===== src/rtl/shift_cmd_sequencer.sv =====
// Command sequencer driving a 4-bit universal shift register through a small command FIFO.
// Define SHIFTSEQ_MODEL_EN to add q_model, a shadow copy of the downstream register.
module shift_cmd_sequencer #(
  parameter int unsigned WIDTH      = 4,
  parameter int unsigned FIFO_DEPTH = 4,
  parameter int unsigned CNT_W      = 3
) (
  input  logic             clk,
  input  logic             reset,
  input  logic             cmd_valid,
  output logic             cmd_ready,
  input  logic [1:0]       cmd_op,
  input  logic [WIDTH-1:0] cmd_data,
  input  logic [CNT_W-1:0] cmd_count,
  output logic [1:0]       S,
  output logic [WIDTH-1:0] par_out,
  output logic             busy,
  output logic             done
`ifdef SHIFTSEQ_MODEL_EN
  ,
  output logic [WIDTH-1:0] q_model
`endif
);

  localparam int unsigned AW = $clog2(FIFO_DEPTH);
  localparam logic [AW:0] FillFull = (AW+1)'(FIFO_DEPTH);

  typedef enum logic [0:0] {StIdle, StExec} state_e;

  logic [1:0]       r_mem_op   [FIFO_DEPTH];
  logic [WIDTH-1:0] r_mem_data [FIFO_DEPTH];
  logic [CNT_W-1:0] r_mem_cnt  [FIFO_DEPTH];
  logic [AW-1:0]    r_wr_ptr, r_rd_ptr;
  logic [AW:0]      r_fill;

  state_e           r_state;
  logic [1:0]       r_op;
  logic [CNT_W-1:0] r_rem;
  logic [WIDTH-1:0] r_par;
  logic             r_done;

  state_e           w_state_d;
  logic             w_push, w_pop, w_last, w_done_d;
  logic [AW:0]      w_fill_d;
  logic [1:0]       w_head_op;

  assign cmd_ready = (r_fill < FillFull);
  assign w_push    = cmd_valid && cmd_ready;
  assign w_head_op = r_mem_op[r_rd_ptr];

  always_comb begin
    w_state_d = r_state;
    w_pop     = 1'b0;
    w_last    = 1'b0;
    w_done_d  = 1'b0;
    unique case (r_state)
      StIdle: begin
        if (r_fill != '0) begin
          w_pop     = 1'b1;
          w_state_d = StExec;
        end
      end
      StExec: begin
        // count of 0 or 1 both mean a single cycle; loads always take one
        w_last = (r_op == 2'b11) || (r_rem <= CNT_W'(1));
        if (w_last) begin
          w_done_d = 1'b1;
          if (r_fill != '0) w_pop = 1'b1;
          else              w_state_d = StIdle;
        end
      end
      default: w_state_d = StIdle;
    endcase
  end

  always_comb begin
    w_fill_d = r_fill;
    if (w_push && !w_pop)      w_fill_d = r_fill + (AW+1)'(1);
    else if (!w_push && w_pop) w_fill_d = r_fill - (AW+1)'(1);
  end

  // FIFO storage needs no reset: entries are only read below the fill level
  always_ff @(posedge clk) begin
    if (w_push) begin
      r_mem_op[r_wr_ptr]   <= cmd_op;
      r_mem_data[r_wr_ptr] <= cmd_data;
      r_mem_cnt[r_wr_ptr]  <= cmd_count;
    end
  end

  always_ff @(posedge clk) begin
    if (!reset) begin
      r_wr_ptr <= '0;
      r_rd_ptr <= '0;
      r_fill   <= '0;
      r_state  <= StIdle;
      r_op     <= 2'b00;
      r_rem    <= '0;
      r_par    <= '0;
      r_done   <= 1'b0;
    end else begin
      r_fill  <= w_fill_d;
      r_state <= w_state_d;
      r_done  <= w_done_d;
      if (w_push) r_wr_ptr <= r_wr_ptr + AW'(1);
      if (w_pop) begin
        r_rd_ptr <= r_rd_ptr + AW'(1);
        r_op     <= w_head_op;
        r_rem    <= r_mem_cnt[r_rd_ptr];
        if (w_head_op == 2'b11) r_par <= r_mem_data[r_rd_ptr];
      end else if (r_state == StExec) begin
        r_rem <= r_rem - CNT_W'(1);
      end
    end
  end

  assign S       = (r_state == StExec) ? r_op : 2'b00;
  assign par_out = r_par;
  assign busy    = (r_state == StExec) || (r_fill != '0);
  assign done    = r_done;

`ifdef SHIFTSEQ_MODEL_EN
  logic [WIDTH-1:0] r_q_model;

  always_ff @(posedge clk) begin
    if (!reset) begin
      r_q_model <= '0;
    end else begin
      unique case (S)
        2'b00: r_q_model <= r_q_model;
        2'b01: r_q_model <= {1'b0, r_q_model[WIDTH-1:1]};
        2'b10: r_q_model <= {r_q_model[WIDTH-2:0], 1'b0};
        2'b11: r_q_model <= par_out;
        default: r_q_model <= r_q_model;
      endcase
    end
  end

  assign q_model = r_q_model;
`endif

endmodule


===== config.mk =====
export PLATFORM = asap7
export DESIGN_NAME = shift_cmd_sequencer
export DESIGN_NICKNAME = d
export VERILOG_FILES = /design/src/rtl/shift_cmd_sequencer.sv
export SDC_FILE = /design/constraint.sdc
export NUM_CORES = 1
export LEC_CHECK = 0
export ABC_AREA = 1
export CAP_MARGIN = 20
export CORE_MARGIN = 1.5
export CORE_UTILIZATION = 37
export CORNER = WC
export DETAILED_ROUTE_END_ITERATION = 8
export DONT_BUFFER_PORTS = 1
export GPL_TIMING_DRIVEN = 0
export HOLD_SLACK_MARGIN = 8.0
export PLACE_DENSITY = 0.55
export SLEW_MARGIN = 20
export SYNTH_ARGS = -nofsm -noshare
export SYNTH_HDL_FRONTEND = slang
export SYNTH_SLANG_ARGS = --single-unit

===== constraint.sdc =====
# times in ps, capacitances in fF
create_clock -name clk -period 955 [get_ports clk]
set_clock_uncertainty 20 [all_clocks]
set_input_delay 47.75 -clock clk [delete_from_list [all_inputs] [get_ports clk]]
set_output_delay 47.75 -clock clk [all_outputs]
set_load 2 [all_outputs]

* Word level (Yosys, flattened, before mapping) *
Memory sizes are Yosys's and may differ from the RTL's. A register that Yosys moved wholly into a read port is not among the register bits.
Index checks and enable logic that the tools add are counted.

word-level totals
  flip-flop bits (word level) = 14
  memories kept = 3
  ROM bits = 0
  bits of input ports = 12
  memory bits (writable) = 36
  output and inout port bits = 9
  bits in latches = 0

memory list
  name        depth  width  read ports  clocked after Yosys merged registers in  write ports  line  source
  r_mem_data  4      4      1           1                                        1            31    logic [WIDTH-1:0] r_mem_data [FIFO_DEPTH];
  r_mem_cnt   4      3      1           1                                        1            32    logic [CNT_W-1:0] r_mem_cnt [FIFO_DEPTH];
  r_mem_op    4      2      1           1                                        1            30    logic [1:0] r_mem_op [FIFO_DEPTH];

cells by class
  bitwise logic cells = 1
  shift-type cells = 0
  multiplexer cells = 17
  add/sub/neg operators = 5
  eq/ne operators = 2
  divide/modulo/power cells = 0
  $mul = 0
  reductions and logical operators = 13
  magnitude comparators = 2

operators with widths
  kind                   count
  $mux W3                4
  $mux W2                5
  $mux W1                6
  $sub A3 B1 Y3 const B  2
  $add A2 B1 Y2 const B  2
  $eq A2 B2 Y1 const B   2
  $pmux W1 S2            2
  $reduce_and A2 Y1      2
  $reduce_bool A2 Y1     2
  $add A3 B1 Y3 const B  1
  $le A3 B1 Y1 const B   1
  $logic_and A1 B1 Y1    3
  $logic_not A1 Y1       3
  $lt A3 B3 Y1 const B   1
  $reduce_bool A3 Y1     1
  $logic_or A1 B1 Y1     2
  $not A1 Y1             1

* Logic depth before layout (Yosys ltp) *
Gate-level depths: netlist of run 1.

  word-level depth = 7
  gate-level depth with buffers = 8
  gate-level depth less buffers = 7

* Worst setup path before layout of run 1 *
Ideal clock, no wire load.

  path kind = register to register
  from = reg r_fill[2]
  to = reg r_fill[2]
  stages on the path, launching flop included = 7
  slack = 564.2 ps
  required time = 905.2 ps
  data arrival time = 341.0 ps
  path through = DFFHQNx1 > AND3x2 > OAI21x1 > FAx1 > XOR2x2 > OAI21x1 > AOI21x1

between the ends
  longest elaborated chain between the ends = 7
  elaborated cells between the ends (all ways) = 15
  those cells by class = 2 x add/sub; 1 x order compare; 5 x mux; 7 x reduce/logical

RTL lines
  what                                           line    source
  start, declared                                34      logic [AW:0] r_fill;
  start signal, assigned                         102     r_fill <= w_fill_d;
  $reduce_bool A3 Y1                             58, 68
  $mux W1                                        58, 68
  $mux W1                                        66      if (w_last) begin
  $pmux W1 S2                                    56      unique case (r_state)
  $logic_not A1 Y1                               78      if (w_push && !w_pop) w_fill_d = r_fill + (AW+1)'(1);
  $logic_and A1 B1 Y1                            78
  $mux W3 or $reduce_bool A2 Y1 (tied branches)  n/a

Parallel ways exist; a longest one is shown, timed or not. The select of a mux whose other input is x is not followed.
A chain may end at the register's enable or synchronous reset.

* Worst setup path after layout of run 1 *
  from = reg r_fill[2]
  to = out busy

between the ends
  longest elaborated chain between the ends = 2

RTL lines
  what                line  source
  $reduce_bool A3 Y1  119   assign busy = (r_state == StExec) || (r_fill != '0);
  $logic_or A1 B1 Y1  119
  end, declared       17    output logic busy,

No other way between the ends.

==> reports/qor.yml, run 1 <==
antennaDiodeCount: 0
vdd.ir_drop.worst_v: 0.00169
r2r_slack_ps: 507
die_width_um: 13.2
utilization: 0.447
cp.depth: 3
ios: 21
wl_m4_um: 38
cts-root-buf: "BUFx2"
postCtsSetupBuffers: 0
hold_class: "primary input to flip-flop"
vias_per_cell: 5.99
power.share.combinational: 0.468
cpPeakStageDelay_ps: 136
critPathLaunchType: "flip-flop"
ys_seq_area_frac: 0.426
rsz0062_at_grt: "false"
slew_viol_final: 0
cts_tree: "done"
drive_above_1_share: 0.323
wl_per_cell_um: 1.62
ys_ff_latch: 56
hold-path-cell-count: 4
port_buffers: 0
r2r_cells: 7
p_switching_w: 0.000101
synth_cells: 287
syn_nets: 300
p_leak_nw: 494
grt_util_all_layers: 0.0489
end_kind: "primary output"
num-nets-final: 359
p_per_area_mw_per_mm2: 6190
wl_m3_um: 315
fin_crit_sh: 0.473
hold_viol_final: 0
die_h_um: 13.2
top_layer_used: "M5"
wirelength_m2_um: 315
cts_buffer_depth: 2
path_buf_inv: 1
grt_max_degree: 19
switching_share: 0.361
place_congestion: 0.502
drt-initial-drc-count: 45
crit_arrival_ps: 384
dp_hpwl_um: 472
cp_top_family: "flip-flops"
cp.required_ps: 887
cts_sinks: 56
rr_startpoint: "r_fill[2]"
htree_levels: 2
avgSynthCellArea_sq_um: 0.134
yosysUniqueCellTypes: 30
syn_area_sq_um: 38.4
insertion_delay_ps: 93
holdPathEnd: "r_mem_op[1][1]"
p_seq_frac: 0.418
status: "complete, no violations"
core_sq_um: 101
drv_cap: 0
drc_errors: 0
ant_nets: 0
syn2layout_area_growth_pct: 18.1
start_util: 0.378
power.internal_w: 0.000179
async_flop_share: 0
clock.fmax_ghz: 2.21
grt_pass1_wl_um: 1120
fin_hold_ws_ps: 15.6
worst_slew_pin_slew_ps: 116
rows: 37
wirelength_um: 682
grt_pass1_vias: 2334
vias: 2523
ys.flop_type: "DFFHQNx1"
maxSlewHeadroom: 0.637
clock_power_share: 0.114
cp_cell_sequence: "AND3x2 > AND2x2 > INVx1"
criticalPathCategory: "flip-flop to primary output"
dr.pass1.iters: 4
die-area_sq_um: 174
cts_buffers: 5
timing.final.setup_violations: 0
period_minus_slack_ps: 452
path_max_fanout: 6
r2r-end: "r_mem_op[3][0]"
overflow: 0
setup_tns_ps: 0
slowest_stage: "DFFHQNx1"
hold_start: "cmd_op[1]"
ys_warn_count: 1
clkTransAtPathRegs_ps: 82
[sequential cells by signal, indices dropped and copies added (netlist names), named ones only]
register and cells:
r_state 1, r_rd_ptr 2, r_mem_op 8, r_mem_data 16
r_rem 3, r_op 2, r_wr_ptr 2, par_out 4
r_fill 3, r_mem_cnt 12, done 1
[layer usage]
layer | global-route usage | vias up
M1 | - | 1049
M2 | 0.122 | 1366
M3 | 0.0925 | 93
M4 | 0.0132 | 15
M5 | 0.0104 | 0
M6 | 0 | 0
M7 | 0 | -
[Yosys cell counts, types with 3 or more instances]
cell	number	area (sq um)
NOR2x1	45	3.94
AO21x1	51	4.46
BUFx3	4	0.350
NOR2x2	3	0.437
AND3x1	3	0.262
OAI21x1	17	1.98
NAND2x1	22	1.92
AND2x2	7	0.612
INVx3	3	0.219
AND3x2	3	0.306
BUFx6f	4	0.583
DFFHQNx1	56	16.3
AOI21x1	13	1.52
NAND2x2	3	0.437
INVx1	20	0.875
OA21x2	14	1.43
[area by class of cell]
type | instances | area [sq um]
clock inverter | 2 | 0.190
multi-input combinational | 194 | 19.4
fill | 541 | 56.1
tap | 74 | 2.16
buffer | 12 | 1.46
timing repair buffer | 52 | 3.79
sequential | 56 | 16.3
inverter | 25 | 1.21
clock buffer | 6 | 0.802
[through the flow]
step	power, W	instance area, sq um	cells	setup slack, ps
floorplan	0.000232	38.4	287	564
global placement	0.000244	40.5	361	539
detailed placement	0.000244	40.5	361	540
CTS	0.000282	45.2	420	497
global route	0.000293	45.3	421	484
finish	0.000281	45.3	421	503
[worst max path at each step]
stage / from / to / slack (ps)
after detailed placement: r_fill[2] / r_fill[1] / 540
after floorplan: r_fill[2] / r_fill[2] / 564
after global placement: r_fill[2] / r_fill[1] / 539
after CTS: r_fill[2] / busy / 497
after global routing: r_fill[2] / busy / 484
final: r_fill[2] / busy / 503
[kinds of logic (layout without fill, tap and decap cells)]
group	Yosys count	after routing	synth area share
AOI/OAI and AO/OA	97	97	0.252
xor gates and xnor gates	2	2	0.00836
adders and majority gates	1	1	0.00532
buffers and inverters	37	97	0.0696
DFF	56	56	0.426
and+or+nand+nor	94	94	0.239
[tightest hold or removal path, delay by kind of cell]
kind,cells,cell delay [ps]
compound gates,1,32
buf+inv,3,81
[power by group through the flow]
stage	Sequential, W	Combinational [W]	Clock [W]
after floorplan	0.000118	0.000114	0
after global placement	0.000120	0.000124	0
after detailed placement	0.000120	0.000124	0
after CTS	0.000118	0.000132	0.0000327
after global routing	0.000119	0.000139	0.0000340
final	0.000117	0.000131	0.0000321
[cells in the final DEF, fill, tap and decap left out, types with 3 or more instances in the layout]
| cell | count |
|---|---|
| AND3x1 | 3 |
| AND2x2 | 7 |
| AND3x2 | 3 |
| AOI21x1 | 13 |
| INVx1 | 20 |
| NAND2x1 | 22 |
| NOR2x1 | 45 |
| INVx3 | 4 |
| OA21x2 | 14 |
| BUFx6f | 4 |
| NOR2x2 | 3 |
| BUFx2 | 59 |
| OAI21x1 | 17 |
| DFFHQNx1 | 56 |
| BUFx3 | 4 |
| AO21x1 | 51 |
| NAND2x2 | 3 |
[repair_timing]
item / CTS / global route
gates resized for setup: 0 / 0
hold endpoints to repair: 56 / 2
hold buffers: 51 / 1
Power figures use the tool's default switching activity.
==> run 2: changes to the inputs <==
- clock period: 955 -> 440 ps (I/O delays scaled with it)
==> run 2 against run 1 <==
Effect of this change: hold slack lost 3.1 ps; sequential power grew 120%; sequential share of layout area shrank 0.15 points; critical path type is now flip-flop to flip-flop.
==> reports/qor.yml, run 2 (synthesized netlist as in run 1, its figures left out) <==
m2_usage: 0.123
timing.final.setup_violations: 0
worst_slew_pin_slew_ps: 117
utilization: 0.449
grt_pass1_vias: 2362
grt_pass1_wl_um: 1140
crit_arrival_ps: 473
grt_max_degree: 19
wl_per_cell_um: 1.61
top_register: "r_mem_data"
pre_cts_ws_ps: 24.5
reg_top3: "r_mem_data (16), r_mem_cnt (12), r_mem_op (8)"
drive_above_1_share: 0.331
die_width_um: 13.2
top_usage_layer: "M2"
p_per_area_mw_per_mm2: 13200
fin_ws_ps: 20.6
syn2layout_area_growth_pct: 18.7
place_congestion: 0.502
cpPeakStageDelay_ps: 137
dp_cells: 361
cp_top_family: "simple AND/OR/NAND/NOR gates"
antennaDiodeCount: 0
drt-initial-drc-count: 45
htree_levels: 2
cp.required_ps: 494
fin_crit_sh: 0.953
cts_buffer_depth: 2
vdd.ir_drop.worst_v: 0.00358
dr.pass1.iters: 4
final-instance-count-excl-fill: 424
clkTransAtPathRegs_ps: 84
die_h_um: 13.2
slowest_stage: "DFFHQNx2"
port_buffers: 0
drc_errors: 0
hold_class: "primary input to flip-flop"
vias_per_cell: 5.84
largest_reg_flops: 16
insertion_delay_ps: 91
cp_cell_sequence: "AND2x4 > NAND2x2 > NOR2x2 > BUFx3 > NOR2x1 > AO21x1"
layout_common_cells: "BUFx2 (62), DFFHQNx1 (55), AO21x1 (51)"
maxSlewHeadroom: 0.634
grt_util_all_layers: 0.0494
end_kind: "flip-flop"
drv_cap: 0
cts_tree: "done"
grtUsagem3: 0.0938
setup_tns_ps: 0
hold_viol_final: 0
period_minus_slack_ps: 419
status: "complete, no violations"
rows: 37
core_sq_um: 101
p_leak_nw: 497
ant_nets: 0
slew_viol_final: 0
clock.fmax_ghz: 2.38
ios: 21
path_max_fanout: 10
cts_buffers: 5
rsz0062_at_grt: "false"
num-nets-final: 362
grt_use_m4: 0.0132
die-area_sq_um: 174
wirelength_um: 682
dp_hpwl_um: 472
fin_hold_ws_ps: 12.5
vias: 2477
start_util: 0.378
path_buf_inv: 1
critPathLaunchType: "flip-flop"
r2r_slack_ps: 21
overflow: 0
criticalPathCategory: "flip-flop to flip-flop"
cts_sinks: 56
cts-root-buf: "BUFx2"
layout_commonest_cell: "BUFx2"
-- run 2: routing by layer --
layer,wire length [um],share of wire
M4,39,0.057
M6,0,0
M5,13,0.019
M7,0,0
M2,311,0.46
M3,317,0.46
-- run 2: cell type report --
cell class                      instances  area [sq um]
Inverter                               25          1.21
Buffer                                 12          1.46
Timing Repair Buffer                   55          4.01
Tap cell                               74          2.16
Clock buffer                            6         0.802
Multi-Input combinational cell        194          19.4
Sequential cell                        56          16.3
Clock inverter                          2         0.190
Fill cell                             532          55.9
-- run 2: tightest hold or removal path, stage by stage --
cell and delay, ps:
BUFx2 23, BUFx2 26, BUFx2 26, BUFx2 31, AO21x1 32
-- run 2: final timing paths --
path,to,depth (start not counted),start
max,r_mem_op[3][0],6,r_fill[2]
min,r_mem_data[1][0],5,cmd_data[0]
max reg2reg,r_mem_op[3][0],6,r_fill[2]
min reg2reg,r_mem_data[0][2],2,r_mem_data[0][2]
-- run 2: per-stage QoR --
stage / instance area, sq um / total power [W]
after CTS: 45.2 / 0.000607
after floorplan: 38.4 / 0.000503
after global placement: 40.5 / 0.000528
after global routing: 45.5 / 0.000629
after detailed placement: 40.5 / 0.000529
final: 45.5 / 0.000603
-- run 2: what timing repair did --
action	CTS	global route
setup buffers	0	0
setup endpoints to repair	0	3
hold buffers	51	4
resized for setup	0	1
endpoints found under the hold margin	56	7
-- run 2: power breakdown --
| part | switching [W] | leakage [nW] | internal, W |
|---|---|---|---|
| combinational | 0.000139 | 310 | 0.000140 |
| sequential | 0.0000399 | 169 | 0.000214 |
| clock | 0.0000400 | 17.8 | 0.0000296 |
